$ cat src/rtl/exec_ctrl.sv
// Sequencer for a two-byte-instruction core: fetch, execute, memory, halt, error.
// Latency: strobes are Mealy (same cycle as the qualifying input); STATE/HALTED/ERR/ICOUNT follow one edge later.
// Backpressure: MEM_REQ holds until MEM_RDY; a wait of more than MEM_TIMEOUT cycles traps into a sticky ERROR.
module exec_ctrl #(
    parameter logic [7:0] MEM_TIMEOUT = 8'd15,
    parameter int         CNT_W       = 16
) (
    input  logic             CLK,
    input  logic             RESET_L,
    input  logic             EN_L,
    input  logic             HLT,
    input  logic             LD,
    input  logic             MD,
    input  logic             MW,
    input  logic             MEM_RDY,
    output logic             PC_EN,
    output logic             IR_LD,
    output logic             RF_WE,
    output logic             MEM_REQ,
    output logic             MEM_WE,
    output logic             HALTED,
    output logic             ERR,
    output logic [2:0]       STATE,
    output logic [CNT_W-1:0] ICOUNT
);

    typedef enum logic [2:0] {
        FETCH = 3'd0,
        EXEC  = 3'd1,
        MEM   = 3'd2,
        HALT  = 3'd3,
        ERROR = 3'd4
    } state_t;

    state_t           state_q;
    state_t           state_nxt;
    logic [7:0]       tmo_q;
    logic [CNT_W-1:0] icount_q;
    logic             halted_q;
    logic             err_q;
    logic             en_l_q;

    logic             en_fall;
    logic             tmo_hit;
    logic             waiting;
    logic             retire;
    logic             pc_en_c;
    logic             ir_ld_c;
    logic             rf_we_c;
    logic             mem_req_c;
    logic             mem_we_c;

    // Resume button edge: previous sample high, current sample low.
    assign en_fall = en_l_q & ~EN_L;
    // The limit cycle itself still accepts MEM_RDY; only a miss there traps.
    assign tmo_hit = (tmo_q == MEM_TIMEOUT);

    // Next-state and Mealy strobe decode; ERROR and illegal codes leave every strobe low.
    always_comb begin
        state_nxt = state_q;
        pc_en_c   = 1'b0;
        ir_ld_c   = 1'b0;
        rf_we_c   = 1'b0;
        mem_req_c = 1'b0;
        mem_we_c  = 1'b0;
        retire    = 1'b0;
        waiting   = 1'b0;
        case (state_q)
            FETCH: begin
                mem_req_c = 1'b1;
                if (MEM_RDY) begin
                    ir_ld_c   = 1'b1;
                    state_nxt = EXEC;
                end else begin
                    waiting = 1'b1;
                    if (tmo_hit) state_nxt = ERROR;
                end
            end
            EXEC: begin
                // Halt outranks any memory op decoded alongside it.
                if (HLT) begin
                    state_nxt = HALT;
                end else if (MD || MW) begin
                    state_nxt = MEM;
                end else begin
                    rf_we_c   = LD;
                    pc_en_c   = 1'b1;
                    retire    = 1'b1;
                    state_nxt = FETCH;
                end
            end
            MEM: begin
                // MD and MW together behave as a store: write to memory, never to the register file.
                mem_req_c = 1'b1;
                mem_we_c  = MW;
                if (MEM_RDY) begin
                    pc_en_c   = 1'b1;
                    rf_we_c   = LD & MD & ~MW;
                    retire    = 1'b1;
                    state_nxt = FETCH;
                end else begin
                    waiting = 1'b1;
                    if (tmo_hit) state_nxt = ERROR;
                end
            end
            HALT: begin
                if (en_fall) begin
                    pc_en_c   = 1'b1;
                    retire    = 1'b1;
                    state_nxt = FETCH;
                end
            end
            ERROR: begin
                state_nxt = ERROR;
            end
            default: begin
                state_nxt = ERROR;
            end
        endcase
    end

    // State, status flags and button history; reset lands in FETCH with history high.
    always_ff @(posedge CLK or negedge RESET_L) begin
        if (!RESET_L) begin
            state_q  <= FETCH;
            halted_q <= 1'b0;
            err_q    <= 1'b0;
            en_l_q   <= 1'b1;
        end else begin
            state_q  <= state_nxt;
            halted_q <= (state_nxt == HALT);
            err_q    <= (state_nxt == ERROR);
            en_l_q   <= EN_L;
        end
    end

    // Wait counter: restarts on every state change, counts cycles spent without MEM_RDY.
    always_ff @(posedge CLK or negedge RESET_L) begin
        if (!RESET_L) begin
            tmo_q <= 8'd0;
        end else if (state_nxt != state_q) begin
            tmo_q <= 8'd0;
        end else if (waiting) begin
            tmo_q <= tmo_q + 8'd1;
        end
    end

    // Retired-instruction counter; wraps silently.
    always_ff @(posedge CLK or negedge RESET_L) begin
        if (!RESET_L) begin
            icount_q <= '0;
        end else if (retire) begin
            icount_q <= icount_q + CNT_W'(1);
        end
    end

    // Reset masks the strobes immediately, even while the state register already reads FETCH.
    assign PC_EN   = pc_en_c   & RESET_L;
    assign IR_LD   = ir_ld_c   & RESET_L;
    assign RF_WE   = rf_we_c   & RESET_L;
    assign MEM_REQ = mem_req_c & RESET_L;
    assign MEM_WE  = mem_we_c  & RESET_L;
    assign HALTED  = halted_q;
    assign ERR     = err_q;
    assign STATE   = state_q;
    assign ICOUNT  = icount_q;

endmodule

$ cat config.mk
export PLATFORM = ihp-sg13g2
export DESIGN_NAME = exec_ctrl
export DESIGN_NICKNAME = d
export VERILOG_FILES = /design/src/rtl/exec_ctrl.sv
export SDC_FILE = /design/constraint.sdc
export NUM_CORES = 1
export LEC_CHECK = 0
export ABC_AREA = 1
export BUFFER_PORTS_ARGS = -buffer_cell sg13g2_buf_4
export CAP_MARGIN = 30
export CORE_MARGIN = 22
export CORE_UTILIZATION = 50
export CTS_BUF_LIST = sg13g2_buf_16
export DETAILED_ROUTE_END_ITERATION = 8
export PLACE_DENSITY = 0.72
export SLEW_MARGIN = 10
export SYNTH_ARGS = -nofsm -noshare
export SYNTH_HDL_FRONTEND = slang
export SYNTH_SLANG_ARGS = --single-unit
export TNS_END_PERCENT = 100
$ cat constraint.sdc
create_clock -name CLK -period 1.74 [get_ports CLK]
set_input_delay 0.348 -clock CLK [delete_from_list [all_inputs] [get_ports CLK]]
set_output_delay 0.348 -clock CLK [all_outputs]
set_load 0.01 [all_outputs]
# After elaboration in Yosys (flattened, before gate mapping)
# Index checks and enable logic that the tools add are counted.
dict set report classes {
  add_sub_neg 2
  n_reduce_logical 4
  mux 23
  n_eq_ne 7
  n_bitwise 10
}
# operator n
set ops {}
lappend ops {{16-bit by 1-bit adder with 16-bit output (second input constant)} 1}
lappend ops {{8-bit two-way mux} 2}
lappend ops {{1-bit two-way mux} 12}
lappend ops {{3-bit two-way mux} 4}
lappend ops {{3-bit case mux with 4 select lines} 1}
lappend ops {{3-bit by 2-bit == test with 1-bit output (second input constant)} 3}
lappend ops {{8-bit by 1-bit adder with 8-bit output (second input constant)} 1}
lappend ops {{1-bit AND} 8}
lappend ops {{8-bit by 4-bit == test with 1-bit output (second input constant)} 1}
lappend ops {{2-bit two-way mux} 2}
lappend ops {{3-bit by 1-bit == test with 1-bit output (second input constant)} 1}
lappend ops {{3-bit == test (second input constant)} 1}
lappend ops {{3-bit logical NOT} 1}
lappend ops {{3-bit inequality test} 1}
lappend ops {{1-bit case mux with 3 select lines} 1}
lappend ops {{1-bit inverter} 2}
lappend ops {{1-bit case mux with 2 select lines} 1}
lappend ops {{2-bit nonzero test} 1}
lappend ops {{2-bit OR reduction} 1}
lappend ops {{1-bit logical OR} 1}
dict set report totals {
  in_bits 8
  reg_bits 30
  wordCells 52
  output_inout_bits 26
}

# Depth between registers and ports, before layout
# Gate-level depths: netlist of the first run.
dict set report logic_depth {
  word_depth 6
  ltp_mapped 11
  mapped_depth_nobuf 10
}

# Least setup slack after synthesis of the first run
# OpenSTA, ideal clock, no wires.
dict set report synth_timing {
  path_type {input to register}
  start {input port HLT}
  end {register icount_q[14] (netlist: ICOUNT[14])}
  cell_stages 8
  path_buffers 1
  t_required_ns 1.617
  arrival_ns 1.207
  setup_time_ns 0.123
  slack_ns 0.409
  cell_sequence {nor3_2 -> nand2_2 -> nand3_1 -> buf_4 -> nand3_1 -> nor3_2 -> nand3_1 -> xnor2_1}
}
dict set report synth_between {
  elab_chain_cells 2
}
# element line_no
set synth_rtl {}
lappend synth_rtl {{from (decl)} 11} ;# input logic HLT,
lappend synth_rtl {{1-bit two-way mux} 81} ;# if (HLT) begin
lappend synth_rtl {{1-bit case mux with 3 select lines} 68} ;# case (state_q)
lappend synth_rtl {{to (signal assigned)} 153} ;# icount_q <= icount_q + CNT_W'(1);
lappend synth_rtl {{to (decl)} 38} ;# logic [CNT_W-1:0] icount_q;
# No other way between the ends.
# A chain may end at the register's enable or synchronous reset.

# Worst setup path in the final report of the first run
dict set report layout_timing {
  start {register state_q[1] (netlist: STATE[1])}
  end {output port PC_EN}
}
dict set report layout_between {
  elab_chain_cells 3
  word_cells_on_any_way 5
  cone_classes {eq/ne: 3; mux: 1; bitwise: 1}
}
# element line_no
set layout_rtl {}
lappend layout_rtl {{from (decl)} 35} ;# state_t state_q;
lappend layout_rtl {{from (signal assigned)} 130} ;# state_q <= state_nxt;
lappend layout_rtl {{3-bit by 2-bit == test with 1-bit output / 3-bit by 1-bit == test with 1-bit output (equally long branches)} 68}
lappend layout_rtl {{1-bit case mux with 3 select lines *} 68}
lappend layout_rtl {{1-bit AND *} 158} ;# assign PC_EN = pc_en_c & RESET_L;
lappend layout_rtl {{to (decl)} 16} ;# output logic PC_EN,
# Every way passes the cells marked *; elsewhere a longest branch is shown, timed or not.

==> implementation parameters, run 1 <==
Parameter                              Value

Global routing
  All-Layer GR Usage    5.43%
  Maximum number of pins on one net before global-route repair    9
  GRT Residual Overflow    0
  Global-route wire length before repair    roughly 8000 um
  Initial antenna violation count    0
  Via count of the first global-routing pass    roughly 1200

Setup path
  Data required time of the critical path    roughly 1400 ps
  Launch point of the worst path    STATE[1]
  Kind of start point of the critical path    flip-flop
  Crit path capture type    output pin
  Maximum fanout encountered on the critical timing path    6
  Critical path arrival    roughly 1100 ps
  R2r startpoint    STATE[1]
  Critical path type    reg2out

Synth
  Largest cells by area after synthesis    sg13g2_dfrbpq_1 54%, sg13g2_nand3_1 5.2%, sg13g2_inv_1 5.0%, sg13g2_xnor2_1 5.0%, sg13g2_nand2_1 4.7%
  Yosys top cell by area    sg13g2_dfrbpq_1
  Area share of the largest cell type after synthesis    roughly 54%
  Warnings, synthesis    1
  Dominant synthesized flop cell    sg13g2_dfrbpq_1
  Fraction of the yosys area taken by sequential cells    54.3%
  Netlist Area Pre-Place    2610 um^2
  Cell count after synthesis    around 160
  Synthesized netlist net count    about 170
  Synthesized area divided by synthesized cell count    approximately 16 um^2
  Register bit count reported by yosys    29
  Count of different cell masters after synthesis    24

Layout
  Proportion of layout cells with a drive suffix above 1    23.8%
  Core Util, Final    72.6%
  Count of fill cells added during filler insertion    between 200 and 250
  Synth-to-Final Area Change    35.9%
  Final instance count without filler cells    between 200 and 250
  Final Cell Area    roughly 3600 um^2
  Area of combinational cells with multiple inputs    1020 um^2
  Count of inserted antenna diode cells    0
  Final #Nets    between 200 and 250
  Flip-flop and latch area    roughly 1400 um^2

Timing
  Part of the cycle the worst path needs    between 80 and 90%
  Unrepaired setup endpoints after global routing    false
  Final Skew    roughly 1.3 ps
  Worst Setup Slack, final    ~270 ps
  Final hold violation count    0
  Worst-case headroom to the max-slew limit    approximately 90%
  Worst Tran Pin Value    around 240 ps
  Post-layout min period    1470 ps
  Pins Over Slew Limit    0
  Pins over their fanout limit    0
  Highest clock rate    just under 700 MHz
  Final hold slack    between 200 and 300 ps
  # setup viols final    0
  Accumulated negative setup slack    0 ps

Hold path
  Hold wc startpoint    ICOUNT[15]
  Worst hold-check path type    reg2reg

Drt
  DRT iter0 DRCs    85
  Routed WL    4800 um
  Vias post-DR    ~1200
  Routed len/inst    22.4 um
  Per-cell via count in the routed design    between 5 and 6
  DRC errors left    0
  Number of nets still failing antenna checks after routing    0
  Initial DRT Pass Iterations    4

Clock tree
  Cell at the root of the clock tree    sg13g2_buf_16
  CTS tree    built
  Number of buffers added by the clock tree synthesis step    9
  Quantity of hold-fixing buffers added after cts    0
  Clock insertion delay at the later pin of the skew report    ~160 ps
  Number of gates resized after cts    0
  Buffer depth of the longest clock path    2
  Sink Count    29
  Setup repair bufs after CTS    0
  Clock-pin transition on the worst setup and hold timing paths    20 ps
  Number of H-tree levels    3

Pwr
  Power per cell area    around 540 nW/um^2
  Maximum VDD drop    around 0.0031 V
  Total chip power    1.92 mW
  Standby leakage power    between 100 and 150 nW

Place
  Placed Cells    between 200 and 250
  Half-perimeter wire length after placement    roughly 3700 um
  Port Buf Inserts    33
  Cell area reported after detailed placement    3130 um^2
  Setup WS pre-CTS    between 200 and 250 ps
  Placer Congestion    roughly 0.51

Floorplan
  Floorplan core area    between 4000 and 5000 um^2
  IO Pins    34
  Die Height    about 120 um
  Die X-Extent    between 100 and 150 um
  Total Die Area    about 14000 um^2
  Number of well taps    0
  Placement Rows    18
  Starting density of the core    53.4%

Status
  Status    finished, final reports clean

Run
  Max Cap Viol    0
## cell type report
| cell class | count | area share (%) |
|---|---|---|
| Timing Repair Buffer | 42 | 15.3 |
| Inverter | 25 | 3.98 |
| Clock buffer | 9 | 11.5 |
| Clock inverter | 3 | 0.459 |
| Sequential cell | 29 | 40.0 |
| Multi-Input combinational cell | 106 | 28.8 |
## critical path, cell delays in order (launching register included)
cell	delay, ps
sg13g2_dfrbpq_1	240
sg13g2_buf_1	130
sg13g2_nand3_1	120
sg13g2_nand3_1	100
sg13g2_buf_1	160
sg13g2_and2_1	120
sg13g2_buf_4	90
## registers in the layout (all words and copies together) (netlist names)
name    count
ICOUNT     16
tmo_q       8
STATE       2
ERR         1
HALTED      1
en_l_q      1
## metal layers
metal | up-vias | global-route usage (%) | wire length (um)
Metal1 | 640 | - | -
Metal2 | 525 | 15.6 | 2860
Metal3 | 12 | 7.21 | 1870
Metal4 | 0 | 0 | 73
Metal5 | - | 0 | 0
## layout by cell type (no fill, tap or decap), types with 2 or more instances in the layout
| cell type | n |
|---|---|
| sg13g2_nand2_1 | 17 |
| sg13g2_nor2_2 | 4 |
| sg13g2_nand3b_1 | 3 |
| sg13g2_and2_1 | 2 |
| sg13g2_xor2_1 | 3 |
| sg13g2_nor2b_1 | 6 |
| sg13g2_nor3_1 | 2 |
| sg13g2_nor4_1 | 2 |
| sg13g2_nor3_2 | 3 |
| sg13g2_nor2_1 | 14 |
| sg13g2_nand2b_1 | 5 |
| sg13g2_dfrbpq_1 | 29 |
| sg13g2_nand3_1 | 15 |
| sg13g2_o21ai_1 | 6 |
| sg13g2_buf_1 | 9 |
| sg13g2_xnor2_1 | 9 |
| sg13g2_a21oi_1 | 11 |
| sg13g2_inv_1 | 27 |
| sg13g2_buf_16 | 9 |
| sg13g2_buf_4 | 33 |
## cell usage after synthesis (3+ instances only)
cell type / count
sg13g2_a21oi_1: 11
sg13g2_nand3_1: 15
sg13g2_inv_1: 24
sg13g2_o21ai_1: 6
sg13g2_dfrbpq_1: 29
sg13g2_xnor2_1: 9
sg13g2_nor2_2: 4
sg13g2_nand2_1: 17
sg13g2_nand2b_1: 5
sg13g2_nor2b_1: 6
sg13g2_nor2_1: 14
sg13g2_nor3_2: 3
sg13g2_nand3b_1: 3
sg13g2_xor2_1: 3
## cell families after synthesis
logic type | Yosys count | synth area share, %
and+or+nand+nor | 76 | 26.2
DFF | 29 | 54.3
buffers and inverters | 28 | 6.52
AOI/OAI and AO/OA | 18 | 6.31
xor gates and xnor gates | 12 | 6.66
## worst paths after layout
kind	endpoint	slack [ps]	cells after the start
worst max-delay path	PC_EN	270	6
worst min-delay path	ICOUNT[15]	280	1
worst max register to register	ICOUNT[5]	290	9
worst min register to register	ICOUNT[15]	280	1
max in group asynchronous	ICOUNT[8]	850	3
min in group asynchronous	HALTED	570	2
## report_power, final
group / internal, mW / switching (mW) / total [mW]
Clock: 0.754 / 0.252 / 1.01
Combinational: 0.0105 / 0.0141 / 0.0246
Sequential: 0.887 / 0.000203 / 0.888
Note: power is estimated with default switching activity, not from simulation.
==> inputs of run 2 (changes only) <==
--- a/config.mk
+++ b/config.mk
@@ -5,7 +5,7 @@
 export SDC_FILE = /design/constraint.sdc
 export NUM_CORES = 1
 export LEC_CHECK = 0
-export ABC_AREA = 1
+export ABC_AREA = 0
 export BUFFER_PORTS_ARGS = -buffer_cell sg13g2_buf_4
 export CAP_MARGIN = 30
 export CORE_MARGIN = 22
==> constraint.sdc (replaced) <==
create_clock -name CLK -period 1.5 [get_ports CLK]
set_input_delay 0.3 -clock CLK [delete_from_list [all_inputs] [get_ports CLK]]
set_output_delay 0.3 -clock CLK [all_outputs]
set_load 0.01 [all_outputs]
==> run 2 against run 1 <==
- global-route usage about the same
- critical path depth down 1
- via count decreased by 2.3%
- cell area fell by 0.36%
- setup slack got worse by 150 ps
- die area down 0.21%
- largest power group is now sequential cells
- highest routed layer is now Metal5
==> implementation parameters, run 2 <==
Parameter                              Value

Global routing
  Global-route wire length before repair    approximately 8000 um
  All-Layer GR Usage    under 10%
  Via count of the first global-routing pass    ~1200
  Maximum number of pins on one net before global-route repair    9
  Initial antenna violation count    0
  GRT Residual Overflow    0

Timing
  Accumulated negative setup slack    0 ps
  # setup viols final    0
  Worst Tran Pin Value    304 ps
  Pins over their fanout limit    0
  Highest clock rate    around 730 MHz
  Final hold violation count    0
  Pins Over Slew Limit    0
  Unrepaired setup endpoints after global routing    false
  Final Skew    roughly 4.4 ps
  Part of the cycle the worst path needs    about 92%
  Post-layout min period    ~1400 ps
  Worst-case headroom to the max-slew limit    87.9%

Status
  Status    finished, final reports clean

Clock tree
  Clock-pin transition on the worst setup and hold timing paths    ~20 ps
  CTS tree    built
  Number of buffers added by the clock tree synthesis step    9
  Cell at the root of the clock tree    sg13g2_buf_16
  Clock insertion delay at the later pin of the skew report    around 160 ps
  Buffer depth of the longest clock path    2
  Quantity of hold-fixing buffers added after cts    0
  Sink Count    29
  Number of H-tree levels    3

Floorplan
  Floorplan core area    4900 um^2
  Total Die Area    roughly 13000 um^2
  Die X-Extent    116 um
  IO Pins    34
  Number of well taps    0
  Placement Rows    18
  Starting density of the core    about 53%
  Die Height    between 100 and 150 um

Synth
  Cell count after synthesis    142
  Warnings, synthesis    1
  Netlist Area Pre-Place    2610 um^2
  Area share of the largest cell type after synthesis    around 55%
  Dominant synthesized flop cell    sg13g2_dfrbpq_1
  Yosys top cell by area    sg13g2_dfrbpq_1
  Synthesized netlist net count    150
  Most instantiated library cell after synthesis    sg13g2_dfrbpq_1
  Largest cells by area after synthesis    sg13g2_dfrbpq_1 55%, sg13g2_xnor2_1 8.9%, sg13g2_nor2_1 4.5%, sg13g2_xor2_1 4.5%, sg13g2_nand3_1 3.1%
  Leading post-synthesis cells by instance count    29 x sg13g2_dfrbpq_1, 16 x sg13g2_nor2_1, 16 x sg13g2_xnor2_1
  Fraction of the yosys area taken by sequential cells    between 50% and 60%
  Register bit count reported by yosys    29
  Synthesized area divided by synthesized cell count    between 15 and 20 um^2
  Count of different cell masters after synthesis    28

Setup path
  Kind of start point of the critical path    flip-flop
  Crit path capture type    output pin
  Critical path arrival    between 1000 and 1500 ps
  Critical path type    reg2out
  Slowest cell on the critical path    sg13g2_dfrbpq_1
  Cell family with the largest share of critical-path delay    simple AND/OR/NAND/NOR gates
  Max stage delay on crit path    280 ps
  Maximum fanout encountered on the critical timing path    8
  CP Buf/Inv Count    1
  Data required time of the critical path    between 1000 and 1500 ps
  Register-to-register setup slack    between 150 and 200 ps
  Crit path cell chain    nand2b_2 > nor2_1 > a22oi_1 > nor2b_1 > buf_4

Layout
  Count of inserted antenna diode cells    0
  Proportion of layout cells with a drive suffix above 1    25.1%
  Area of combinational cells with multiple inputs    ~1100 um^2
  Flip-flop and latch area    between 1000 and 1500 um^2
  Synth-to-Final Area Change    35.9%
  Leading cell types in the layout, fill and taps excluded    33 x sg13g2_buf_4, 29 x sg13g2_dfrbpq_1, 16 x sg13g2_nor2_1, 16 x sg13g2_xnor2_1
  Most frequent standard cell in the layout excluding fill and tap cells    sg13g2_buf_4
  Final instance count without filler cells    roughly 190
  Flip-flop count of the largest register, all copies and words added    16
  Final #Nets    slightly below 200
  Count of fill cells added during filler insertion    around 200

Drt
  DRC errors left    0
  DRT iter0 DRCs    66
  Number of nets still failing antenna checks after routing    0
  Vias post-DR    between 1000 and 1500
  Initial DRT Pass Iterations    4
  Per-cell via count in the routed design    ~6.0
  Routed len/inst    about 26 um
  Routed WL    slightly below 5000 um

Place
  Placed Cells    179
  Placer Congestion    about 0.56
  Half-perimeter wire length after placement    approximately 3800 um
  Port Buf Inserts    33

Run
  Max Cap Viol    0

Pwr
  Standby leakage power    approximately 120 nW
  Power per cell area    840 nW/um^2
  Maximum VDD drop    about 0.012 V

Hold path
  Worst hold-check path type    reg2reg
==> run 2: cell types whose count changed in the layout (fill, tap and decap cells not counted), sizes merged, moves of 4 or more <==
cell	change
inv	-19
nand2	-10
a21oi	-9
xnor2	+7
nand3	-6
xor2	+5
a21o	+4
nand4	+4
==> run 2: stage by stage <==
stage / instance area [um^2] / setup WS (ps) / utilization, % / power [mW] / hold WS [ps]
6_report: 3540 / 122 / 72.3 / 2.98 / 274
5_1_grt: 3540 / 9.94 / 72.3 / 3.09 / 267
4_1_cts: 3540 / 25.0 / 72.2 / 3.00 / 269
3_5_place_dp: 3110 / 195 / 63.5 / 1.82 / 270
3_3_place_gp: 3110 / 222 / 63.5 / 1.81 / 271
2_1_floorplan: 2610 / 344 / - / 1.57 / 281
==> run 2: worst register-to-register path, stage delays in order (launching register included) <==
cell and delay [ps]:
sg13g2_dfrbpq_1 230, sg13g2_nand4_1 220, sg13g2_nor4_2 290, sg13g2_a221oi_1 140, sg13g2_nand3_1 70, sg13g2_buf_1 170, sg13g2_nor2_1 80
==> run 2: layout make-up <==
type / count / area share, %
Timing Repair Buffer: 41 / 15.2
Multi-Input combinational cell: 103 / 31.8
Inverter: 6 / 0.922
Clock buffer: 9 / 11.5
Clock inverter: 3 / 0.461
Sequential cell: 29 / 40.1
==> run 2: path summary, 6_finish.rpt <==
kind	start	cells past startpoint	to
min reg2reg	ICOUNT[15]	1	ICOUNT[15]
max	STATE[0]	5	PC_EN
max in group asynchronous	RESET_L	3	ICOUNT[12]
max reg2reg	tmo_q[0]	6	tmo_q[3]
min in group asynchronous	RESET_L	1	en_l_q
min	ICOUNT[15]	1	ICOUNT[15]
==> run 2: cells by family after synthesis <==
family,count (synthesis),share of synthesized area (%)
buf+inv,10,2.44
xor+xnor,24,13.4
mux,1,0.696
flops,29,54.5
simple gates,66,23.7
compound gates,12,5.22
==> run 2: power by group <==
part           internal (mW)  switching [mW]
Clock                  0.874           0.284
Sequential              1.21           0.102
Combinational          0.260           0.248
==> run 2: what timing repair did <==
item                       4_1_cts  5_1_grt
setup endpoints to repair        0        2
setup buffers                    0        0
gates resized for setup          0        1
==> run 2: layer usage <==
metal	vias to the layer above	global-route usage (%)	share of wire [%]	routed length [um]
Metal1	607	-	-	-
Metal2	520	14.1	54	2650
Metal3	21	8.27	45	2200
Metal4	2	0	1.5	75
Metal5	-	0	0.061	3
==> inputs of run 3 (changes only) <==
--- a/config.mk
+++ b/config.mk
@@ -12,6 +12,7 @@
 export CORE_UTILIZATION = 50
 export CTS_BUF_LIST = sg13g2_buf_16
 export DETAILED_ROUTE_END_ITERATION = 8
+export GPL_TIMING_DRIVEN = 0
 export PLACE_DENSITY = 0.72
 export SLEW_MARGIN = 10
 export SYNTH_ARGS = -nofsm -noshare
==> run 3 against run 2 <==
- fmax is 1.9% lower
- final cell count is 2.1% higher
- largest cell class unchanged
- core utilization is 0.52 points higher
- non-clock buffer count is 4 higher
- first-iteration DRC count is 9.1% higher
- clock skew is 2.6 ps lower
- global-route usage is 0.12 points lower
==> implementation parameters, run 3 (synthesis results as in run 2) <==
Parameter                              Value

Layout
  Most frequent standard cell in the layout excluding fill and tap cells    sg13g2_buf_4
  Flip-flop count of the largest register, all copies and words added    16
  Leading cell types in the layout, fill and taps excluded    33 x sg13g2_buf_4, 29 x sg13g2_dfrbpq_1, 16 x sg13g2_nor2_1, 16 x sg13g2_xnor2_1, 11 x sg13g2_buf_1
  Count of fill cells added during filler insertion    between 200 and 250
  Proportion of layout cells with a drive suffix above 1    between 20% and 30%
  Area of combinational cells with multiple inputs    roughly 1100 um^2
  Synth-to-Final Area Change    36.9%
  Count of inserted antenna diode cells    0
  Final instance count without filler cells    around 200
  Flip-flop and latch area    ~1400 um^2
  Final #Nets    202

Floorplan
  IO Pins    34
  Die Height    116 um
  Die X-Extent    roughly 120 um
  Starting density of the core    between 50 and 60%
  Total Die Area    13500 um^2
  Number of well taps    0
  Placement Rows    18
  Floorplan core area    about 5000 um^2

Timing
  Pins Over Slew Limit    0
  # setup viols final    0
  Part of the cycle the worst path needs    approximately 94%
  Final hold violation count    0
  Highest clock rate    a little over 700 MHz
  Pins over their fanout limit    0
  Final Skew    approximately 1.8 ps
  Post-layout min period    about 1400 ps
  Unrepaired setup endpoints after global routing    false
  Worst Tran Pin Value    around 340 ps
  Worst-case headroom to the max-slew limit    between 80% and 90%
  Accumulated negative setup slack    0 ps

Clock tree
  Buffer depth of the longest clock path    2
  Number of H-tree levels    3
  Clock-pin transition on the worst setup and hold timing paths    roughly 20 ps
  Cell at the root of the clock tree    sg13g2_buf_16
  Sink Count    29
  Number of buffers added by the clock tree synthesis step    9
  CTS tree    built
  Number of gates resized after cts    0
  Clock insertion delay at the later pin of the skew report    around 160 ps

Global routing
  Maximum number of pins on one net before global-route repair    9
  Global-route wire length before repair    roughly 7800 um
  All-Layer GR Usage    5.29%
  Via count of the first global-routing pass    1200
  GRT Residual Overflow    0
  Initial antenna violation count    0

Place
  Port Buf Inserts    33
  Placer Congestion    roughly 0.56
  Placed Cells    around 180
  Half-perimeter wire length after placement    between 3000 and 4000 um

Setup path
  Crit path cell chain    buf_1 > nand2b_1 > nor2_1 > a22oi_1 > nor2b_1 > buf_4
  CP Buf/Inv Count    2
  Data required time of the critical path    ~1200 ps
  Critical path arrival    between 1000 and 1500 ps
  Max stage delay on crit path    190 ps
  Cell family with the largest share of critical-path delay    simple AND/OR/NAND/NOR gates
  Critical path type    reg2out
  Slowest cell on the critical path    sg13g2_dfrbpq_1
  Register-to-register setup slack    about 160 ps
  Launch point of the worst path    ERR
  Crit path capture type    output pin
  FF-to-FF path depth    7
  Kind of start point of the critical path    flip-flop
  Reg-to-reg critical path endpoint    tmo_q[4]
  R2r startpoint    ERR
  Count of cell instances traversed by the critical path    6
  Maximum fanout encountered on the critical timing path    8
  CP Capture Point    PC_EN

Drt
  Metal2 layer wirelength in the final routing    2370 um
  Metal3 routed wirelength    between 2000 and 2500 um
  DRT iter0 DRCs    72
  Vias post-DR    1140
  Routed WL    4680 um
  Routed length on Metal4    roughly 86 um
  Per-cell via count in the routed design    between 5 and 6
  Routed len/inst    24.0 um
  Initial DRT Pass Iterations    4
  DRC errors left    0
  Number of nets still failing antenna checks after routing    0

Pwr
  Standby leakage power    approximately 110 nW
  Maximum VDD drop    0.00522 V
  Power per cell area    ~840 nW/um^2
  Total chip power    about 3.0 mW

Run
  Max Cap Viol    0

Hold path
  Worst hold-check path type    in2reg
  Hold Crit Depth    2

Status
  Status    finished, final reports clean
## run 3: report_power, final
group	internal, mW	switching, mW
Clock	0.874	0.287
Combinational	0.269	0.260
Sequential	1.21	0.0851
## run 3: how the worst min path moves through the flow
stage | endpoint | slack, ps | start
finish | en_l_q | 270 | EN_L
global placement | ICOUNT[15] | 270 | ICOUNT[15]
detailed placement | ICOUNT[15] | 280 | ICOUNT[15]
floorplan | ICOUNT[15] | 280 | ICOUNT[15]
global route | en_l_q | 260 | EN_L
CTS | en_l_q | 260 | EN_L
## run 3: repair_timing
action | CTS | global route
hold buffers | 0 | 0
setup buffers | 1 | 0
endpoints found under the setup margin | 1 | 0
## run 3: per-stage QoR
stage          hold WS [ps]  utilization (%)  cell area (um^2)  setup WS [ps]
2_1_floorplan           281                -              2610            344
3_3_place_gp            272             63.0              3080            200
3_5_place_dp            276             64.0              3140            169
4_1_cts                 264             72.8              3570            108
5_1_grt                 261             72.8              3570           15.2
6_report                268             72.8              3570           96.3
## run 3: layout make-up
cell class,instances,area share [%]
Buffer,4,0.865
Clock buffer,9,11.4
Clock inverter,3,0.458
Inverter,6,0.916
Multi-Input combinational cell,103,31.4
Sequential cell,29,39.8
Timing Repair Buffer,41,15.1
## run 3: routing by layer
metal   track usage [%]  vias up  share of wire (%)
Metal3             8.22       21                 47
Metal4                0        0                1.8
Metal5                0        -                  0
Metal1                -      613                  -
Metal2             13.6      506                 51
